--- src/rtl/ddr_cmd_scheduler_if.sv ---
// Request-side and DDR3 local-port signals of the command scheduler.
// master = surrounding FIFOs/controller, slave = the scheduler itself.
interface ddr_cmd_scheduler_if #(
   parameter int unsigned ID_WIDTH   = 4,
   parameter int unsigned ADDR_WIDTH = 27
);
   logic                  init_done;
   logic                  wr_req_valid;
   logic                  wr_req_ready;
   logic [ADDR_WIDTH-1:0] wr_req_addr;
   logic [3:0]            wr_req_len;
   logic [ID_WIDTH-1:0]   wr_req_id;
   logic                  rd_req_valid;
   logic                  rd_req_ready;
   logic [ADDR_WIDTH-1:0] rd_req_addr;
   logic [3:0]            rd_req_len;
   logic [ID_WIDTH-1:0]   rd_req_id;
   logic [7:0]            wdata_level;
   logic [3:0]            ddr_cmd;
   logic [ADDR_WIDTH-1:0] ddr_addr;
   logic [4:0]            ddr_burst_cnt;
   logic                  ddr_cmd_valid;
   logic                  ddr_cmd_rdy;
   logic                  ddr_datain_rdy;
   logic                  ddr_read_data_valid;
   logic                  rd_beat_valid;
   logic [ID_WIDTH-1:0]   rd_beat_id;
   logic                  rd_beat_last;
   logic                  busy;
   logic [1:0]            err;

   modport slave (
      input  init_done,
      input  wr_req_valid, wr_req_addr, wr_req_len, wr_req_id,
      output wr_req_ready,
      input  rd_req_valid, rd_req_addr, rd_req_len, rd_req_id,
      output rd_req_ready,
      input  wdata_level,
      output ddr_cmd, ddr_addr, ddr_burst_cnt, ddr_cmd_valid,
      input  ddr_cmd_rdy, ddr_datain_rdy, ddr_read_data_valid,
      output rd_beat_valid, rd_beat_id, rd_beat_last, busy, err
   );

   modport master (
      output init_done,
      output wr_req_valid, wr_req_addr, wr_req_len, wr_req_id,
      input  wr_req_ready,
      output rd_req_valid, rd_req_addr, rd_req_len, rd_req_id,
      input  rd_req_ready,
      output wdata_level,
      input  ddr_cmd, ddr_addr, ddr_burst_cnt, ddr_cmd_valid,
      output ddr_cmd_rdy, ddr_datain_rdy, ddr_read_data_valid,
      input  rd_beat_valid, rd_beat_id, rd_beat_last, busy, err
   );
endinterface

--- src/rtl/ddr_cmd_scheduler.sv ---
// Round-robin read/write command scheduler for the DDR3 local command port,
// with write-data gating and a tag FIFO labelling returned read beats.
module ddr_cmd_scheduler #(
   parameter int unsigned ID_WIDTH        = 4,
   parameter int unsigned ADDR_WIDTH      = 27,
   parameter int unsigned BEATS_PER_BURST = 2,
   parameter int unsigned RD_TAG_DEPTH    = 4
) (
   input logic               sclk,
   input logic               rstn,
   ddr_cmd_scheduler_if.slave bus
);
   localparam int unsigned BCW = $clog2(16 * BEATS_PER_BURST + 1);
   localparam int unsigned PW  = $clog2(RD_TAG_DEPTH);
   localparam int unsigned LW  = (BCW > 8) ? BCW : 8;

   typedef enum logic [1:0] {WAIT_INIT, IDLE, ISSUE, WR_DATA} state_e;

   state_e                state_q, state_d;
   logic                  last_wr_q, last_wr_d;
   logic                  cmd_wr_q, cmd_wr_d;
   logic [ADDR_WIDTH-1:0] addr_q, addr_d;
   logic [ID_WIDTH-1:0]   id_q, id_d;
   logic [3:0]            len_q, len_d;
   logic [BCW-1:0]        wcnt_q, wcnt_d;
   logic [1:0]            err_q;

   logic [ID_WIDTH-1:0]   tag_id_q    [RD_TAG_DEPTH];
   logic [BCW-1:0]        tag_beats_q [RD_TAG_DEPTH];
   logic [PW-1:0]         wptr_q, rptr_q;
   logic [PW:0]           cnt_q;

   logic wr_rdy, rd_rdy, cmd_valid, push, pop;
   logic wr_elig, rd_elig, tag_full, tag_empty, beat_valid;
   logic [BCW-1:0] head_beats;

   function automatic logic [BCW-1:0] beats_of(input logic [3:0] len);
      return BCW'({1'b0, len} + 5'd1) * BCW'(BEATS_PER_BURST);
   endfunction

   assign tag_full   = (cnt_q == (PW+1)'(RD_TAG_DEPTH));
   assign tag_empty  = (cnt_q == '0);
   assign wr_elig    = bus.wr_req_valid &&
                       (LW'(bus.wdata_level) >= LW'(beats_of(bus.wr_req_len)));
   assign rd_elig    = bus.rd_req_valid && !tag_full;
   assign head_beats = tag_beats_q[rptr_q];
   assign beat_valid = bus.ddr_read_data_valid && !tag_empty;
   assign pop        = beat_valid && (head_beats == BCW'(1));

   always_comb begin
      state_d   = state_q;
      last_wr_d = last_wr_q;
      cmd_wr_d  = cmd_wr_q;
      addr_d    = addr_q;
      id_d      = id_q;
      len_d     = len_q;
      wcnt_d    = wcnt_q;
      wr_rdy    = 1'b0;
      rd_rdy    = 1'b0;
      cmd_valid = 1'b0;
      push      = 1'b0;
      case (state_q)
         WAIT_INIT: if (bus.init_done) state_d = IDLE;
         IDLE: begin
            // Read wins when it is alone or when the previous grant was a write.
            if (rd_elig && (!wr_elig || last_wr_q)) begin
               rd_rdy    = 1'b1;
               cmd_wr_d  = 1'b0;
               last_wr_d = 1'b0;
               addr_d    = bus.rd_req_addr;
               id_d      = bus.rd_req_id;
               len_d     = bus.rd_req_len;
               state_d   = ISSUE;
            end else if (wr_elig) begin
               wr_rdy    = 1'b1;
               cmd_wr_d  = 1'b1;
               last_wr_d = 1'b1;
               addr_d    = bus.wr_req_addr;
               id_d      = bus.wr_req_id;
               len_d     = bus.wr_req_len;
               state_d   = ISSUE;
            end
         end
         ISSUE: begin
            cmd_valid = 1'b1;
            if (bus.ddr_cmd_rdy) begin
               if (cmd_wr_q) begin
                  wcnt_d  = beats_of(len_q);
                  state_d = WR_DATA;
               end else begin
                  push    = 1'b1;
                  state_d = IDLE;
               end
            end
         end
         WR_DATA: begin
            if (bus.ddr_datain_rdy) begin
               wcnt_d = wcnt_q - BCW'(1);
               if (wcnt_q == BCW'(1)) state_d = IDLE;
            end
         end
         default: state_d = WAIT_INIT;
      endcase
   end

   always_ff @(posedge sclk) begin
      if (!rstn) begin
         state_q   <= WAIT_INIT;
         last_wr_q <= 1'b1;
         cmd_wr_q  <= 1'b0;
         addr_q    <= '0;
         id_q      <= '0;
         len_q     <= '0;
         wcnt_q    <= '0;
         err_q     <= '0;
         wptr_q    <= '0;
         rptr_q    <= '0;
         cnt_q     <= '0;
      end else begin
         state_q   <= state_d;
         last_wr_q <= last_wr_d;
         cmd_wr_q  <= cmd_wr_d;
         addr_q    <= addr_d;
         id_q      <= id_d;
         len_q     <= len_d;
         wcnt_q    <= wcnt_d;
         err_q     <= err_q | {bus.ddr_read_data_valid && tag_empty,
                               bus.ddr_datain_rdy && (bus.wdata_level == '0)};
         if (push) wptr_q <= wptr_q + PW'(1);
         if (pop)  rptr_q <= rptr_q + PW'(1);
         case ({push, pop})
            2'b10:   cnt_q <= cnt_q + (PW+1)'(1);
            2'b01:   cnt_q <= cnt_q - (PW+1)'(1);
            default: cnt_q <= cnt_q;
         endcase
      end
   end

   // Push never hits the head slot: that would need the FIFO empty (no beat) or full (no read granted).
   always_ff @(posedge sclk) begin
      if (push) begin
         tag_id_q[wptr_q]    <= id_q;
         tag_beats_q[wptr_q] <= beats_of(len_q);
      end
      if (beat_valid) tag_beats_q[rptr_q] <= head_beats - BCW'(1);
   end

   assign bus.wr_req_ready  = wr_rdy;
   assign bus.rd_req_ready  = rd_rdy;
   assign bus.ddr_cmd_valid = cmd_valid;
   assign bus.ddr_cmd       = cmd_valid ? (cmd_wr_q ? 4'b0010 : 4'b0001) : 4'b0000;
   assign bus.ddr_addr      = addr_q;
   assign bus.ddr_burst_cnt = cmd_valid ? ({1'b0, len_q} + 5'd1) : 5'd0;
   assign bus.rd_beat_valid = beat_valid;
   assign bus.rd_beat_id    = beat_valid ? tag_id_q[rptr_q] : '0;
   assign bus.rd_beat_last  = pop;
   assign bus.busy          = ((state_q != IDLE) && (state_q != WAIT_INIT)) || !tag_empty;
   assign bus.err           = err_q;
endmodule
--- src/flat_wrapper.sv ---
// flat-port wrapper written by rule: the top's interface ports become plain ports
module ddr_cmd_scheduler_flat 
#(
   parameter int unsigned ID_WIDTH        = 4,
   parameter int unsigned ADDR_WIDTH      = 27,
   parameter int unsigned BEATS_PER_BURST = 2,
   parameter int unsigned RD_TAG_DEPTH    = 4
)
  (sclk, rstn, bus_init_done, bus_wr_req_valid, bus_wr_req_addr, bus_wr_req_len, bus_wr_req_id, bus_wr_req_ready, bus_rd_req_valid, bus_rd_req_addr, bus_rd_req_len, bus_rd_req_id, bus_rd_req_ready, bus_wdata_level, bus_ddr_cmd, bus_ddr_addr, bus_ddr_burst_cnt, bus_ddr_cmd_valid, bus_ddr_cmd_rdy, bus_ddr_datain_rdy, bus_ddr_read_data_valid, bus_rd_beat_valid, bus_rd_beat_id, bus_rd_beat_last, bus_busy, bus_err);
  ddr_cmd_scheduler_if #(.ID_WIDTH(ID_WIDTH), .ADDR_WIDTH(ADDR_WIDTH)) bus_i ();
  input logic sclk;
  input logic rstn;
  input wire logic [$bits(bus_i.init_done)-1:0] bus_init_done;
  input wire logic [$bits(bus_i.wr_req_valid)-1:0] bus_wr_req_valid;
  input wire logic [$bits(bus_i.wr_req_addr)-1:0] bus_wr_req_addr;
  input wire logic [$bits(bus_i.wr_req_len)-1:0] bus_wr_req_len;
  input wire logic [$bits(bus_i.wr_req_id)-1:0] bus_wr_req_id;
  output wire logic [$bits(bus_i.wr_req_ready)-1:0] bus_wr_req_ready;
  input wire logic [$bits(bus_i.rd_req_valid)-1:0] bus_rd_req_valid;
  input wire logic [$bits(bus_i.rd_req_addr)-1:0] bus_rd_req_addr;
  input wire logic [$bits(bus_i.rd_req_len)-1:0] bus_rd_req_len;
  input wire logic [$bits(bus_i.rd_req_id)-1:0] bus_rd_req_id;
  output wire logic [$bits(bus_i.rd_req_ready)-1:0] bus_rd_req_ready;
  input wire logic [$bits(bus_i.wdata_level)-1:0] bus_wdata_level;
  output wire logic [$bits(bus_i.ddr_cmd)-1:0] bus_ddr_cmd;
  output wire logic [$bits(bus_i.ddr_addr)-1:0] bus_ddr_addr;
  output wire logic [$bits(bus_i.ddr_burst_cnt)-1:0] bus_ddr_burst_cnt;
  output wire logic [$bits(bus_i.ddr_cmd_valid)-1:0] bus_ddr_cmd_valid;
  input wire logic [$bits(bus_i.ddr_cmd_rdy)-1:0] bus_ddr_cmd_rdy;
  input wire logic [$bits(bus_i.ddr_datain_rdy)-1:0] bus_ddr_datain_rdy;
  input wire logic [$bits(bus_i.ddr_read_data_valid)-1:0] bus_ddr_read_data_valid;
  output wire logic [$bits(bus_i.rd_beat_valid)-1:0] bus_rd_beat_valid;
  output wire logic [$bits(bus_i.rd_beat_id)-1:0] bus_rd_beat_id;
  output wire logic [$bits(bus_i.rd_beat_last)-1:0] bus_rd_beat_last;
  output wire logic [$bits(bus_i.busy)-1:0] bus_busy;
  output wire logic [$bits(bus_i.err)-1:0] bus_err;
  assign bus_i.init_done = bus_init_done;
  assign bus_i.wr_req_valid = bus_wr_req_valid;
  assign bus_i.wr_req_addr = bus_wr_req_addr;
  assign bus_i.wr_req_len = bus_wr_req_len;
  assign bus_i.wr_req_id = bus_wr_req_id;
  assign bus_wr_req_ready = bus_i.wr_req_ready;
  assign bus_i.rd_req_valid = bus_rd_req_valid;
  assign bus_i.rd_req_addr = bus_rd_req_addr;
  assign bus_i.rd_req_len = bus_rd_req_len;
  assign bus_i.rd_req_id = bus_rd_req_id;
  assign bus_rd_req_ready = bus_i.rd_req_ready;
  assign bus_i.wdata_level = bus_wdata_level;
  assign bus_ddr_cmd = bus_i.ddr_cmd;
  assign bus_ddr_addr = bus_i.ddr_addr;
  assign bus_ddr_burst_cnt = bus_i.ddr_burst_cnt;
  assign bus_ddr_cmd_valid = bus_i.ddr_cmd_valid;
  assign bus_i.ddr_cmd_rdy = bus_ddr_cmd_rdy;
  assign bus_i.ddr_datain_rdy = bus_ddr_datain_rdy;
  assign bus_i.ddr_read_data_valid = bus_ddr_read_data_valid;
  assign bus_rd_beat_valid = bus_i.rd_beat_valid;
  assign bus_rd_beat_id = bus_i.rd_beat_id;
  assign bus_rd_beat_last = bus_i.rd_beat_last;
  assign bus_busy = bus_i.busy;
  assign bus_err = bus_i.err;
  ddr_cmd_scheduler #(.ID_WIDTH(ID_WIDTH), .ADDR_WIDTH(ADDR_WIDTH), .BEATS_PER_BURST(BEATS_PER_BURST), .RD_TAG_DEPTH(RD_TAG_DEPTH)) u_core (.sclk(sclk), .rstn(rstn), .bus(bus_i));
endmodule
--- config.mk ---
export PLATFORM = asap7
export DESIGN_NAME = ddr_cmd_scheduler_flat
export DESIGN_NICKNAME = d
export VERILOG_FILES = /design/src/rtl/ddr_cmd_scheduler_if.sv /design/src/rtl/ddr_cmd_scheduler.sv /design/src/flat_wrapper.sv
export SDC_FILE = /design/constraint.sdc
export NUM_CORES = 1
export LEC_CHECK = 0
export BUFFER_PORTS_ARGS = -buffer_cell BUFx3_ASAP7_75t_R
export CAP_MARGIN = 5
export CORE_MARGIN = 0.75
export CORE_UTILIZATION = 40
export CORNER = BC
export CTS_BUF_LIST = BUFx4_ASAP7_75t_R
export DETAILED_ROUTE_END_ITERATION = 7
export HOLD_SLACK_MARGIN = 5.0
export PLACE_DENSITY = 0.65
export SLEW_MARGIN = 15
export SYNTH_ARGS = -nofsm -noshare
export SYNTH_HDL_FRONTEND = slang
export SYNTH_SLANG_ARGS = --single-unit
--- constraint.sdc ---
# times in ps, capacitances in fF
create_clock -name sclk -period 310 [get_ports sclk]
set_input_delay 62 -clock sclk [delete_from_list [all_inputs] [get_ports sclk]]
set_output_delay 62 -clock sclk [all_outputs]
set_load 0.5 [all_outputs]
==> impl_metrics.json <==
{
  "status": "finished, final reports clean",
  "netlist_area_um2": 79.74,
  "ys_ff_latch": 96,
  "dp_slack_ps": 51.49,
  "via_per_inst": 6.967,
  "drive_above_1_share_pct": 49.62,
  "num-nets-final": 869,
  "max_freq_mhz": 3251,
  "fin_ws_ps": 2.359,
  "grt_max_degree": 41,
  "clockRootBuffer": "BUFx4",
  "post-dp-hpwl_um": 1358,
  "post_drt_wl_per_cell_um": 2.000,
  "hold_buffers": 0,
  "antenna_cells": 0,
  "grt_pass1_vias": 6058,
  "first_pass_iters": 4,
  "crit_type": "reg2out",
  "die_x_um": 15.62,
  "min_path_type": "in2reg",
  "max_cap_viol_count": 0,
  "power.leakage_nw": 64.75,
  "start_util_pct": 40.30,
  "worstPathArrival_ps": 246,
  "crit_chain": "BUFx10 > NAND2x1 > OA211x2 > OR5x1 > OR4x1 > INVx1 > BUFx3",
  "setup_tns_ps": 0,
  "drtIter0Drc": 113,
  "pwr_density_cell_nw_per_um2": 14780,
  "cpPeakStageDelay_ps": 44,
  "synthesis.area_per_instance_um2": 0.1188,
  "slew_violations": 0,
  "final.min_clock_period_ps": 307.6,
  "critPathCaptureType": "output port",
  "numCtsBuffers": 9,
  "io_pins": 134,
  "htree_levels": 3,
  "drcViolationCount": 0,
  "die_area_um2": 243.9,
  "synth_ff_type": "DFFHQNx1",
  "die_h_um": 15.62,
  "startpoint_type": "flip-flop",
  "ys.warnings.count": 1,
  "rsz0062_at_grt": "true",
  "setup_viol": 0,
  "synth_cell_types": 28,
  "required_ps": 248,
  "clk_latency_ps": 51,
  "grt_use_total_pct": 8.904,
  "dp.cells": 875,
  "cts_tree": "built",
  "fin_crit_sh_pct": 99.24,
  "tightest_slew_ps": 96.89,
  "clk_pin_slew_ps": 22,
  "place_congestion": 0.5900,
  "utilization_pct": 47.50,
  "grt_pass1_wl_um": 2830,
  "grt-ovfl-total": 0,
  "async_flop_share_pct": 0,
  "dr_total_vias": 6215,
  "fin_hold_ws_ps": 28.06,
  "critPathSlowestCell": "DFFHQNx1",
  "core_area_um2": 197.9,
  "hold_violations": 0,
  "yosysSeqAreaShare_pct": 35.11,
  "area_growth_pct": 17.88,
  "clock_skew_ps": 4.567,
  "io_buffer_count": 131,
  "wirelength_um": 1784,
  "syn-instance-count": 671,
  "ant_nets": 0,
  "cp_max_fo": 20,
  "stdcell_count": 892,
  "cts_max_path_buffers": 2,
  "slew_headroom_pct": 69.72,
  "max-vdd-ir-drop_uv": 4174,
  "row_count": 52,
  "cts.sinks": 96
}
## layout make-up
type                    instances  area (um2)
fillers                      1008       103.9
repair buffers                144       12.79
tie cells                       2     0.08748
well taps                     104       3.033
multi-input cells             444       44.59
clock buffers                  10       1.021
clock inverters                 6      0.7290
inverters                      86       3.762
flip-flops and latches         96       27.99
## critical path, delay by kind of cell (launching register included)
kind / cells / cell delay [ps]
flops: 1 / 44
buf+inv: 3 / 49
simple gates: 3 / 68
compound gates: 1 / 29
## path summary, 6_finish.rpt
check                           from           endpoint  slack (ps)  depth (start not counted)
hold reg to reg    u_core.bus.err[0]  u_core.bus.err[0]          37                          1
setup reg to reg           flip-flop    u_core.cnt_q[1]          56                          9
setup / recovery           flip-flop   bus_rd_beat_last           2                          7
hold / removal    bus_wdata_level[2]  u_core.bus.err[0]          28                          3
## cells in the final DEF (no fill, tap or decap), types with 2 or more instances in the layout
master / n
NAND2x1: 61
AND3x1: 27
OR4x1: 4
AO22x1: 2
BUFx3: 141
AO21x1: 61
NAND3x1: 4
XNOR2x2: 6
BUFx4: 11
AO221x1: 2
DFFHQNx1: 96
INVx1: 86
AOI21x1: 5
NOR2x1: 10
OA211x2: 73
AND2x2: 23
AND4x1: 6
OR2x2: 15
OA21x2: 109
XOR2x2: 4
INVx3: 2
OAI21x1: 8
TIELOx1: 2
OR3x1: 19
## through the flow
stage	power (mW)	instance area, um2
global route	1.435	94.00
CTS	1.396	93.90
floorplan	1.047	79.78
global placement	1.143	92.09
detailed placement	1.148	92.09
finish	1.389	94.00
## report_power, final
part | switching (mW) | total (mW) | internal [mW]
clock | 0.169 | 0.260 | 0.0902
sequential | 0.0485 | 0.625 | 0.577
combinational | 0.208 | 0.505 | 0.297
## cells in the mapped netlist, types with 2 or more instances
master | instances | area share (%)
OR2x2 | 15 | 1.6
DFFHQNx1 | 96 | 35
OAI21x1 | 8 | 1.2
BUFx6f | 2 | 0.37
OR4x1 | 4 | 0.51
AND4x1 | 6 | 0.77
OR3x1 | 19 | 2.1
AND2x2 | 23 | 2.5
AO221x1 | 2 | 0.37
XNOR2x2 | 6 | 1.2
BUFx2 | 42 | 3.8
NAND3x1 | 4 | 0.80
OA21x2 | 109 | 14
NAND2x1 | 61 | 6.7
INVx1 | 86 | 4.7
AO21x1 | 61 | 6.7
AND3x1 | 27 | 3.0
AOI21x1 | 5 | 0.73
OA211x2 | 73 | 11
XOR2x2 | 4 | 0.80
NOR2x1 | 10 | 1.1
AO22x1 | 2 | 0.33
## per-layer routing
metal	global-route usage (%)	wire length, um
M2	20.06	728
M3	16.60	815
M4	3.928	159
M5	3.163	81
M6	0	0
M7	0	0
## what timing repair did
| action | CTS | global route |
|---|---|---|
| endpoints found under the hold margin | 0 | 0 |
| setup buffers | 0 | 0 |
| cloned | 0 | 1 |
| setup endpoints to repair | 1 | 1 |
| gates resized for setup | 1 | 0 |
## registers in the layout, indices dropped and copies added (netlist names), named ones only
name	cells
u_core.tag_id_q	16
u_core.state_q	2
u_core.cmd_wr_q	1
u_core.cnt_q	3
u_core.last_wr_q	1
u_core.id_q	4
u_core.bus.ddr_addr	27
u_core.bus.err	2
u_core.rptr_q	2
u_core.tag_beats_q	24
u_core.wptr_q	2
u_core.wcnt_q	6
u_core.len_q	4
## cell families (layout without fill, tap and decap cells)
kind of cell	count (synthesis)	after routing	synth area share, %
other	1	2	0.05485
AOI/OAI and AO/OA	263	263	34.47
DFF	96	96	35.11
buffers and inverters	130	246	8.923
and+or+nand+nor	171	171	19.44
xor gates and xnor gates	10	10	2.011
Note: power is estimated with default switching activity, not from simulation.
